[config.mk]
export PLATFORM = ihp-sg13g2
export DESIGN_NAME = dds_channel_sched
export DESIGN_NICKNAME = d
export VERILOG_FILES = /design/src/rtl/dds_sched_pkg.sv /design/src/rtl/sched_tag_delay.sv /design/src/rtl/dds_channel_sched.sv
export SDC_FILE = /design/constraint.sdc
export NUM_CORES = 1
export LEC_CHECK = 0
export BUFFER_PORTS_ARGS = -buffer_cell sg13g2_buf_2
export CAP_MARGIN = 20
export CORE_ASPECT_RATIO = 0.6
export CORE_MARGIN = 24
export CORE_UTILIZATION = 39
export DETAILED_ROUTE_END_ITERATION = 7
export PLACE_DENSITY = 0.63
export SKIP_CTS_REPAIR_TIMING = 1
export SYNTH_ARGS = -nofsm -noshare
export SYNTH_HDL_FRONTEND = slang
export SYNTH_HIERARCHICAL = 1
export SYNTH_SLANG_ARGS = --single-unit
[constraint.sdc]
create_clock -name clk -period 3.4 [get_ports clk]
set_input_delay 0.34 -clock clk [delete_from_list [all_inputs] [get_ports clk]]
set_output_delay 0.34 -clock clk [all_outputs]
set_load 0.03 [all_outputs]
[src/rtl/dds_sched_pkg.sv]
// Shared definitions for the time-shared DDS channel scheduler:
// default sizing, FSM state encoding and the channel-index type.
package dds_sched_pkg;

    localparam int NCH_DEF = 4;  // time-shared channels (power of two, 2..8)
    localparam int PW_DEF  = 8;  // phase accumulator / tuning-word width
    localparam int LAT_DEF = 3;  // datapath issue-to-result latency

    typedef enum logic [1:0] {
        ST_IDLE  = 2'd0,
        ST_ISSUE = 2'd1,
        ST_DRAIN = 2'd2
    } sched_state_e;

    // Channel index at the default channel count.
    typedef logic [$clog2(NCH_DEF)-1:0] ch_idx_t;

endpackage

[src/rtl/sched_tag_delay.sv]
// LAT-deep shift register carrying {valid, channel} alongside the shared
// datapath so each result can be tagged with the channel that issued it.
module sched_tag_delay #(
    parameter int LAT = 3,
    parameter int CW  = 2
) (
    input  logic          clk,
    input  logic          rst,
    input  logic          in_valid_i,
    input  logic [CW-1:0] in_ch_i,
    output logic          out_valid_o,
    output logic [CW-1:0] out_ch_o
);

    logic [LAT-1:0] vld_q;
    logic [CW-1:0]  ch_q [LAT];

    // Shift the tag one stage per cycle; reset flushes in-flight tags.
    always_ff @(posedge clk or posedge rst) begin
        if (rst) begin
            vld_q <= '0;
            for (int i = 0; i < LAT; i++) ch_q[i] <= '0;
        end else begin
            vld_q[0] <= in_valid_i;
            ch_q[0]  <= in_ch_i;
            for (int i = 1; i < LAT; i++) begin
                vld_q[i] <= vld_q[i-1];
                ch_q[i]  <= ch_q[i-1];
            end
        end
    end

    assign out_valid_o = vld_q[LAT-1];
    assign out_ch_o    = ch_q[LAT-1];

endmodule

[src/rtl/dds_channel_sched.sv]
// Time-shared DDS channel scheduler. One start pulse runs a frame that
// issues every channel once (0..NCH-1) to a shared sine/multiply datapath,
// advances each phase accumulator, and collects the tagged results.
// Optional build macro: SCHED_PHASE_CLR_EN -- a config write also clears
// that channel's accumulator (phase-coherent retune).
//
// Handshake: dp_valid and out_valid are pure one-cycle strobes with no
// ready/backpressure; the datapath must accept every issue and return its
// result exactly LAT cycles later, and the consumer must take out_sample
// on every cycle out_valid is high.
module dds_channel_sched
    import dds_sched_pkg::*;
#(
    parameter int NCH = NCH_DEF,
    parameter int PW  = PW_DEF,
    parameter int LAT = LAT_DEF,
    localparam int CW = $clog2(NCH)
) (
    input  logic               clk,
    input  logic               rst,
    input  logic               cfg_we,
    input  logic [CW-1:0]      cfg_ch,
    input  logic [PW-1:0]      cfg_inc,
    input  logic signed [7:0]  cfg_amp,
    input  logic               start,
    output logic               busy,
    output logic               dp_valid,
    output logic [PW-1:0]      dp_phase,
    output logic signed [7:0]  dp_mix,
    input  logic [7:0]         dp_result,
    output logic               out_valid,
    output logic [CW-1:0]      out_ch,
    output logic [7:0]         out_sample,
    output logic               frame_done,
    output sched_state_e       dbg_state
);

    sched_state_e      state_q, state_d;
    logic [CW-1:0]     idx_q, idx_d;
    logic              issue;

    logic [PW-1:0]     acc_q [NCH];
    logic [PW-1:0]     inc_q [NCH];
    logic signed [7:0] amp_q [NCH];

    logic              dp_valid_q;
    logic [PW-1:0]     dp_phase_q;
    logic signed [7:0] dp_mix_q;
    logic [CW-1:0]     dp_ch_q;

    logic              tag_valid;
    logic [CW-1:0]     tag_ch;

    logic              out_valid_q;
    logic [CW-1:0]     out_ch_q;
    logic [7:0]        out_sample_q;
    logic              frame_done_q;

    assign issue = (state_q == ST_ISSUE);

    // Frame sequencing: IDLE waits for start, ISSUE walks the channels,
    // DRAIN waits for the last tagged result before going idle again.
    always_comb begin
        state_d = state_q;
        idx_d   = idx_q;
        case (state_q)
            ST_IDLE: begin
                if (start) begin
                    state_d = ST_ISSUE;
                    idx_d   = '0;
                end
            end
            ST_ISSUE: begin
                idx_d = idx_q + CW'(1);
                if (idx_q == CW'(NCH - 1)) state_d = ST_DRAIN;
            end
            ST_DRAIN: begin
                if (frame_done_q) state_d = ST_IDLE;
            end
            default: begin
                state_d = ST_IDLE;
                idx_d   = '0;
            end
        endcase
    end

    // FSM state and issue index registers.
    always_ff @(posedge clk or posedge rst) begin
        if (rst) begin
            state_q <= ST_IDLE;
            idx_q   <= '0;
        end else begin
            state_q <= state_d;
            idx_q   <= idx_d;
        end
    end

    // Per-channel tuning, amplitude and accumulator storage. Reads for the
    // issue see the pre-edge values, so a same-cycle config write only takes
    // effect from the next issue of that channel.
    always_ff @(posedge clk or posedge rst) begin
        if (rst) begin
            for (int i = 0; i < NCH; i++) begin
                acc_q[i] <= '0;
                inc_q[i] <= '0;
                amp_q[i] <= '0;
            end
        end else begin
            if (cfg_we) begin
                inc_q[cfg_ch] <= cfg_inc;
                amp_q[cfg_ch] <= cfg_amp;
            end
            if (issue) acc_q[idx_q] <= acc_q[idx_q] + inc_q[idx_q];
`ifdef SCHED_PHASE_CLR_EN
            // Retune clears the phase; placed last so it beats the advance.
            if (cfg_we) acc_q[cfg_ch] <= '0;
`endif
        end
    end

    // Registered datapath operands; phase/mix hold outside ISSUE.
    always_ff @(posedge clk or posedge rst) begin
        if (rst) begin
            dp_valid_q <= 1'b0;
            dp_phase_q <= '0;
            dp_mix_q   <= '0;
            dp_ch_q    <= '0;
        end else begin
            dp_valid_q <= issue;
            if (issue) begin
                dp_phase_q <= acc_q[idx_q];
                dp_mix_q   <= amp_q[idx_q];
                dp_ch_q    <= idx_q;
            end
        end
    end

    sched_tag_delay #(
        .LAT (LAT),
        .CW  (CW)
    ) u_tag_delay (
        .clk         (clk),
        .rst         (rst),
        .in_valid_i  (dp_valid_q),
        .in_ch_i     (dp_ch_q),
        .out_valid_o (tag_valid),
        .out_ch_o    (tag_ch)
    );

    // Capture the datapath result against its tag; flag the last channel.
    always_ff @(posedge clk or posedge rst) begin
        if (rst) begin
            out_valid_q  <= 1'b0;
            out_ch_q     <= '0;
            out_sample_q <= '0;
            frame_done_q <= 1'b0;
        end else begin
            out_valid_q  <= tag_valid;
            frame_done_q <= tag_valid && (tag_ch == CW'(NCH - 1));
            if (tag_valid) begin
                out_ch_q     <= tag_ch;
                out_sample_q <= dp_result;
            end
        end
    end

    assign busy       = (state_q != ST_IDLE);
    assign dp_valid   = dp_valid_q;
    assign dp_phase   = dp_phase_q;
    assign dp_mix     = dp_mix_q;
    assign out_valid  = out_valid_q;
    assign out_ch     = out_ch_q;
    assign out_sample = out_sample_q;
    assign frame_done = frame_done_q;
    assign dbg_state  = state_q;

endmodule

==> results.sh, run 1 <==
export IMPL_status="finished, violations left"
export IMPL_violations="fanout limit"
export IMPL_via_per_inst=6.54
export IMPL_swShare=0.267
export IMPL_combPwrFrac=0.291
export IMPL_switchingPower_w=0.00196
export IMPL_ys_seq_area_frac=0.608
export IMPL_wl_metal2_um=10200
export IMPL_grt_start_max_net_pins=17
export IMPL_clock_path_buffers=3
export IMPL_n_antenna_cell=0
export IMPL_grt_pass1_vias=4378
export IMPL_syn_inst=452
export IMPL_hold_start="dp_result[0]"
export IMPL_ant_nets=0
export IMPL_wl_metal4_um=110
export IMPL_initial_core_util=0.400
export IMPL_first_pass_iters=4
export IMPL_final_max_slew_viol_count=0
export IMPL_overflow=0
export IMPL_post_route_min_period_ns=2.02
export IMPL_drc=0
export IMPL_nFillCells=1548
export IMPL_ys_types=28
export IMPL_clkSlewWorstSetupHoldPaths_ns=0.03
export IMPL_ir_worst_vdd_mv=4.79
export IMPL_hold_class="in -> reg"
export IMPL_critPathRequiredTime_ns=3.64
export IMPL_multiInputGateArea_sq_um=4020
export IMPL_syn_cell_area_sq_um=11300
export IMPL_regArea_sq_um=6860
export IMPL_slew_limit_headroom=0.845
export IMPL_grt_pass1_wl_um=31500
export IMPL_seqPwrFrac=0.438
export IMPL_num_rows=34
export IMPL_reg2reg_from="idx_q[0]"
export IMPL_cts_num_sinks=140
export IMPL_h_tree_depth=5
export IMPL_netlist_area_leader_share=0.608
export IMPL_stdcell_area_sq_um=13400
export IMPL_clockPowerShare=0.272
export IMPL_rsz0062_at_grt="false"
export IMPL_die_h_um=180
export IMPL_portBuffers=61
export IMPL_reg2regPathDepth=8
export IMPL_critPathMaxFanout=8
export IMPL_root_buffer="buf_8"
export IMPL_hold_end="out_sample[0]"
export IMPL_setup_viol_count_final=0
export IMPL_power_internal_w=0.00539
export IMPL_io_pins=62
export IMPL_drv_fanout=1
export IMPL_fmax_ghz=0.495
export IMPL_well_tap_count=0
export IMPL_power_leakage_nw=1030
export IMPL_path_class="reg -> reg"
export IMPL_start_kind="flip-flop"
export IMPL_finalClockSkew_ns=0.00817
export IMPL_synthTopCellsByArea="dfrbpq_1 (61%), mux2_1 (15%), mux4_1 (8.1%)"
export IMPL_nets=616
export IMPL_vias=3897
export IMPL_insertion_delay_ns=0.37
export IMPL_area_growth_synth_to_final_pct=19.3
export IMPL_worstMarginPinSlew_ns=0.389
export IMPL_antenna_found_initial=0
export IMPL_hpwl_um=14900
export IMPL_cts_buffers=49
export IMPL_reg2reg_slack_ns=1.38
export IMPL_synth_top_area_cell="dfrbpq_1"
export IMPL_worstPathArrival_ns=2.26
export IMPL_dpl_cell_area_sq_um=11900
export IMPL_fp_dieW_um=268
export IMPL_grt_total_usage=0.0574
export IMPL_ys_seq_elements=140
export IMPL_layout_drive_gt1_share=0.190
export IMPL_fin_tns_setup_ns=0
export IMPL_avgSynthCellArea_sq_um=24.9
export IMPL_finalCritPeriodShare=0.594
export IMPL_dieArea_sq_um=48100
export IMPL_ys_warn_count=4
export IMPL_synth_net_count=482
export IMPL_power_density_nw_per_um2=546
export IMPL_cts_tree="built"
export IMPL_wl_per_cell_um=33.7
export IMPL_timing_rr_end="acc_q[22]"
export IMPL_hold_depth=2
export IMPL_coreArea_sq_um=28200
export IMPL_ys_flop_type="dfrbpq_1"
export IMPL_totalPowerFinal_w=0.00735
export IMPL_drt_total_wl_um=20100
export IMPL_drt_iter0_drc=176
export IMPL_wl_metal3_um=9730
export IMPL_place_congestion=0.491
export IMPL_hold_viol_final=0
export IMPL_cap_violations=0
export IMPL_holdWs_ns=0.163
export IMPL_cp_end_kind="flip-flop"
-- registers in the layout (all words and copies together), names as in the netlist --
name / flops
idx_q: 2
dp_ch_q: 2
inc_q: 32
dp_valid: 1
dp_phase: 8
amp_q: 32
out_valid: 1
u_tag_delay/ch_q: 4
out_ch: 2
frame_done: 1
u_tag_delay/vld_q: 3
dbg_state: 2
u_tag_delay/out_ch_o: 2
dp_mix: 8
acc_q: 32
out_sample: 8
-- layout make-up --
type                       count  area share
inverter                      13     0.00540
clock buffer                  49       0.112
multi-input combinational    269       0.299
clock inverter                12     0.00486
sequential                   140       0.510
timing repair buffer         113      0.0692
-- power groups by stage --
stage	clock (W)	sequential, W	combinational (W)
2_1_floorplan	0	0.00332	0.00153
3_3_place_gp	0	0.00323	0.00212
3_5_place_dp	0	0.00324	0.00215
4_1_cts	0.00201	0.00322	0.00216
5_1_grt	0.00209	0.00327	0.00236
6_report	0.00200	0.00322	0.00214
-- cell families after synthesis --
kind of cell | count (synthesis) | share of synthesized area
AO/OA/AOI/OAI | 48 | 0.0408
flip-flops | 140 | 0.608
multiplexers | 116 | 0.229
buffers and inverters | 43 | 0.0356
AND/OR/NAND/NOR | 90 | 0.0669
XOR/XNOR | 15 | 0.0193
-- cells in the mapped netlist (2+ instances only) --
cell type / number
or2_1: 6
a22oi_1: 7
dfrbpq_1: 140
or4_1: 4
a21o_1: 2
nor2_1: 9
inv_1: 12
nand2_1: 43
a21oi_1: 3
xnor2_1: 10
mux4_1: 24
nand3_1: 11
buf_16: 2
o21ai_1: 35
and3_1: 2
nand2b_1: 2
nor2b_1: 2
buf_8: 2
and2_1: 2
mux2_1: 92
nor3_1: 7
xor2_1: 5
buf_1: 25
-- stage by stage --
step,utilization,worst slack [ns],cells
floorplan,-,0.613,452
global placement,0.421,1.45,535
detailed placement,0.421,1.39,535
CTS,0.477,1.40,596
global route,0.477,1.19,596
finish,0.477,1.38,596
-- worst max-delay path by stage --
stage                     slack [ns]     start        end
after floorplan                 0.61       rst   acc_q[0]
after global placement          1.45  idx_q[1]  acc_q[22]
after detailed placement        1.39  idx_q[0]  acc_q[31]
after CTS                       1.40  idx_q[0]  acc_q[31]
after global routing            1.19  idx_q[0]  acc_q[31]
final                           1.38  idx_q[0]  acc_q[22]
-- per-layer routing --
layer,global-route usage,part of all wire
Metal2,0.133,0.51
Metal5,0,0.00015
Metal3,0.100,0.49
Metal4,0,0.0055
-- critical path: stages, from the launching register on --
cell and delay, ns:
dfrbpq_1 0.31, buf_1 0.36, mux4_1 0.37, a22oi_1 0.14, o21ai_1 0.11, o21ai_1 0.17, nand3_1 0.12, xnor2_1 0.22
o21ai_1 0.11
-- layout by cell type (no fill, tap or decap), types with 2 or more instances in the layout --
cell type	n
nor2b_1	2
o21ai_1	35
nor2_1	9
inv_1	24
dfrbpq_1	140
mux4_1	24
a21o_1	2
xor2_1	5
nor3_1	7
a22oi_1	7
nand2_1	43
buf_2	61
nand2b_1	2
nand3_1	11
buf_1	52
and2_1	2
or4_1	4
a21oi_1	3
and3_1	2
or2_1	6
xnor2_1	10
mux2_1	92
buf_8	33
buf_16	16
Power figures use the tool's default switching activity.
==> run 2: changes to the inputs <==
Settings changed: ABC_AREA from default to 1, PLACE_DENSITY 0.63 to 0.65.
Clock period 3.4 ns to 1.8 ns, I/O delays scaled along.
==> results.sh, run 2 <==
export IMPL_portBuffers=61
export IMPL_ys_seq_elements=140
export IMPL_n_antenna_cell=0
export IMPL_switchingPower_w=0.00388
export IMPL_slew_limit_headroom=0.869
export IMPL_cp_end_kind="flip-flop"
export IMPL_crit_family="simple AND/OR/NAND/NOR gates"
export IMPL_swShare=0.284
export IMPL_finalCritPeriodShare=0.957
export IMPL_combPwrFrac=0.279
export IMPL_post_route_min_period_ns=1.72
export IMPL_ys_seq_area_frac=0.621
export IMPL_status="finished, violations left"
export IMPL_dieArea_sq_um=47300
export IMPL_grt_pass1_wl_um=33900
export IMPL_holdWs_ns=0.0217
export IMPL_placed_cells=711
export IMPL_coreArea_sq_um=27100
export IMPL_worstPathArrival_ns=1.96
export IMPL_clock_path_buffers=3
export IMPL_synthTopCellsByCount="dfrbpq_1 (140), nand2_1 (107), o21ai_1 (75), a21oi_1 (46), nor2_1 (43)"
export IMPL_totalPowerFinal_w=0.0136
export IMPL_path_buf_inv=3
export IMPL_drv_fanout=1
export IMPL_critPathMaxFanout=6
export IMPL_cap_violations=0
export IMPL_cp_slowest_cell="dfrbpq_2"
export IMPL_overflow=0
export IMPL_first_pass_iters=4
export IMPL_final_common_cell="dfrbpq_1"
export IMPL_grt_total_usage=0.0617
export IMPL_cts_buffers=49
export IMPL_place_congestion=0.465
export IMPL_fp_dieW_um=265
export IMPL_layout_drive_gt1_share=0.204
export IMPL_layout_setup_ws_ns=0.0779
export IMPL_seqPwrFrac=0.445
export IMPL_nFillCells=1486
export IMPL_grt_start_max_net_pins=17
export IMPL_antenna_found_initial=0
export IMPL_post_place_ws_ns=-0.0273
export IMPL_netlist_area_leader_share=0.621
export IMPL_io_pins=62
export IMPL_synth_top_area_cell="dfrbpq_1"
export IMPL_h_tree_depth=5
export IMPL_hold_viol_final=0
export IMPL_fmax_ghz=0.581
export IMPL_root_buffer="buf_8"
export IMPL_stdcell_count=795
export IMPL_drt_total_wl_um=22300
export IMPL_ys_flop_type="dfrbpq_1"
export IMPL_crit_chain="nor2_2, buf_2, nand2_2, nand2_2, nor2_2, nor2_2, a21oi_2, o21ai_1, nand2_2, nand2_2, nand2_2, nand2_2, buf_1, xnor2_1, buf_1, a21oi_1"
export IMPL_start_kind="flip-flop"
export IMPL_vias=4871
export IMPL_ys_warn_count=4
export IMPL_clockPowerShare=0.276
export IMPL_avgSynthCellArea_sq_um=18.2
export IMPL_cpMostUsedCell="nand2_2"
export IMPL_well_tap_count=0
export IMPL_syn_cell_area_sq_um=11000
export IMPL_ir_worst_vdd_mv=10.8
export IMPL_critPathRequiredTime_ns=2.04
export IMPL_path_class="reg -> reg"
export IMPL_setup_viol_count_final=0
export IMPL_drt_iter0_drc=189
export IMPL_power_internal_w=0.00977
export IMPL_power_density_nw_per_um2=997
export IMPL_critical_path_max_stage_delay_ns=0.24
export IMPL_hold_class="in -> reg"
export IMPL_clkSlewWorstSetupHoldPaths_ns=0.03
export IMPL_reg_top3="acc_q: 32 flops, amp_q: 32 flops, inc_q: 32 flops"
export IMPL_ant_nets=0
export IMPL_cts_num_sinks=140
export IMPL_ys_types=25
export IMPL_hpwl_um=16900
export IMPL_die_h_um=178
export IMPL_reg2reg_from="idx_q[1]"
export IMPL_synth_most_common_cell="dfrbpq_1"
export IMPL_worstMarginPinSlew_ns=0.330
export IMPL_num_rows=33
export IMPL_grt_pass1_vias=4963
export IMPL_layout_common_cells="dfrbpq_1 (138), nand2_1 (102), buf_1 (82), o21ai_1 (75), buf_2 (72)"
export IMPL_synthTopCellsByArea="dfrbpq_1 (62%), nand2_1 (7.0%), o21ai_1 (6.2%)"
export IMPL_syn_inst=606
export IMPL_final_max_slew_viol_count=0
export IMPL_cts_tree="built"
export IMPL_via_per_inst=6.13
export IMPL_drc=0
export IMPL_post_route_util=0.506
export IMPL_violations="fanout limit"
export IMPL_insertion_delay_ns=0.37
export IMPL_wl_per_cell_um=28.0
export IMPL_startpoint="idx_q[1]"
export IMPL_area_growth_synth_to_final_pct=24.0
export IMPL_finalClockSkew_ns=0.00995
export IMPL_initial_core_util=0.408
export IMPL_nets=815
export IMPL_synth_net_count=636
export IMPL_hold_start="dp_result[0]"
export IMPL_power_leakage_nw=943
## run 2: layer usage
metal / vias up / track usage / wire [um]
Metal3: 96 / 0.106 / 10400
Metal1: 2508 / - / -
Metal4: 6 / 0 / 423
Metal2: 2261 / 0.144 / 11300
Metal5: - / 0 / 89
## run 2: cells by family (layout without fill, tap and decap cells)
group | Yosys count | in the layout | share of synthesized area
flip-flops | 140 | 140 | 0.621
AO/OA/AOI/OAI | 157 | 157 | 0.139
XOR/XNOR | 13 | 13 | 0.0171
AND/OR/NAND/NOR | 206 | 206 | 0.148
multiplexers | 10 | 10 | 0.0164
buffers and inverters | 80 | 269 | 0.0584
## run 2: stage by stage
stage                TNS, ns  cell area [sq um]
detailed placement    -0.127              11800
global placement           0              11800
global route        -0.00698              13700
finish                     0              13700
CTS                  -0.0864              13400
floorplan                  0              11000
## run 2: final cells by class
class,count,area [sq um],share of cell area
Sequential cell,140,6860,0.501
Multi-Input combinational cell,386,3570,0.261
Inverter,44,263,0.0192
Clock buffer,49,1500,0.110
Timing Repair Buffer,164,1420,0.104
Clock inverter,12,65.3,0.00477
## run 2: path summary, 6_finish.rpt
kind / end / slack, ns / cells after the start
worst min-delay path: out_sample[0] / 0.02 / 2
min in group asynchronous: u_tag_delay/ch_q[5] / 0.05 / 2
max in group asynchronous: inc_q[18] / 1.08 / 5
worst max register to register: acc_q[29] / 0.08 / 16
worst max-delay path: acc_q[29] / 0.08 / 16
worst min register to register: u_tag_delay/vld_q[2] / 0.19 / 0
## run 2: power by group through the flow
stage	registers, W	logic, W	clock network (W)
2_1_floorplan	0.00627	0.00225	0
3_3_place_gp	0.00608	0.00344	0
3_5_place_dp	0.00610	0.00354	0
4_1_cts	0.00608	0.00356	0.00380
5_1_grt	0.00616	0.00420	0.00395
6_report	0.00607	0.00381	0.00377
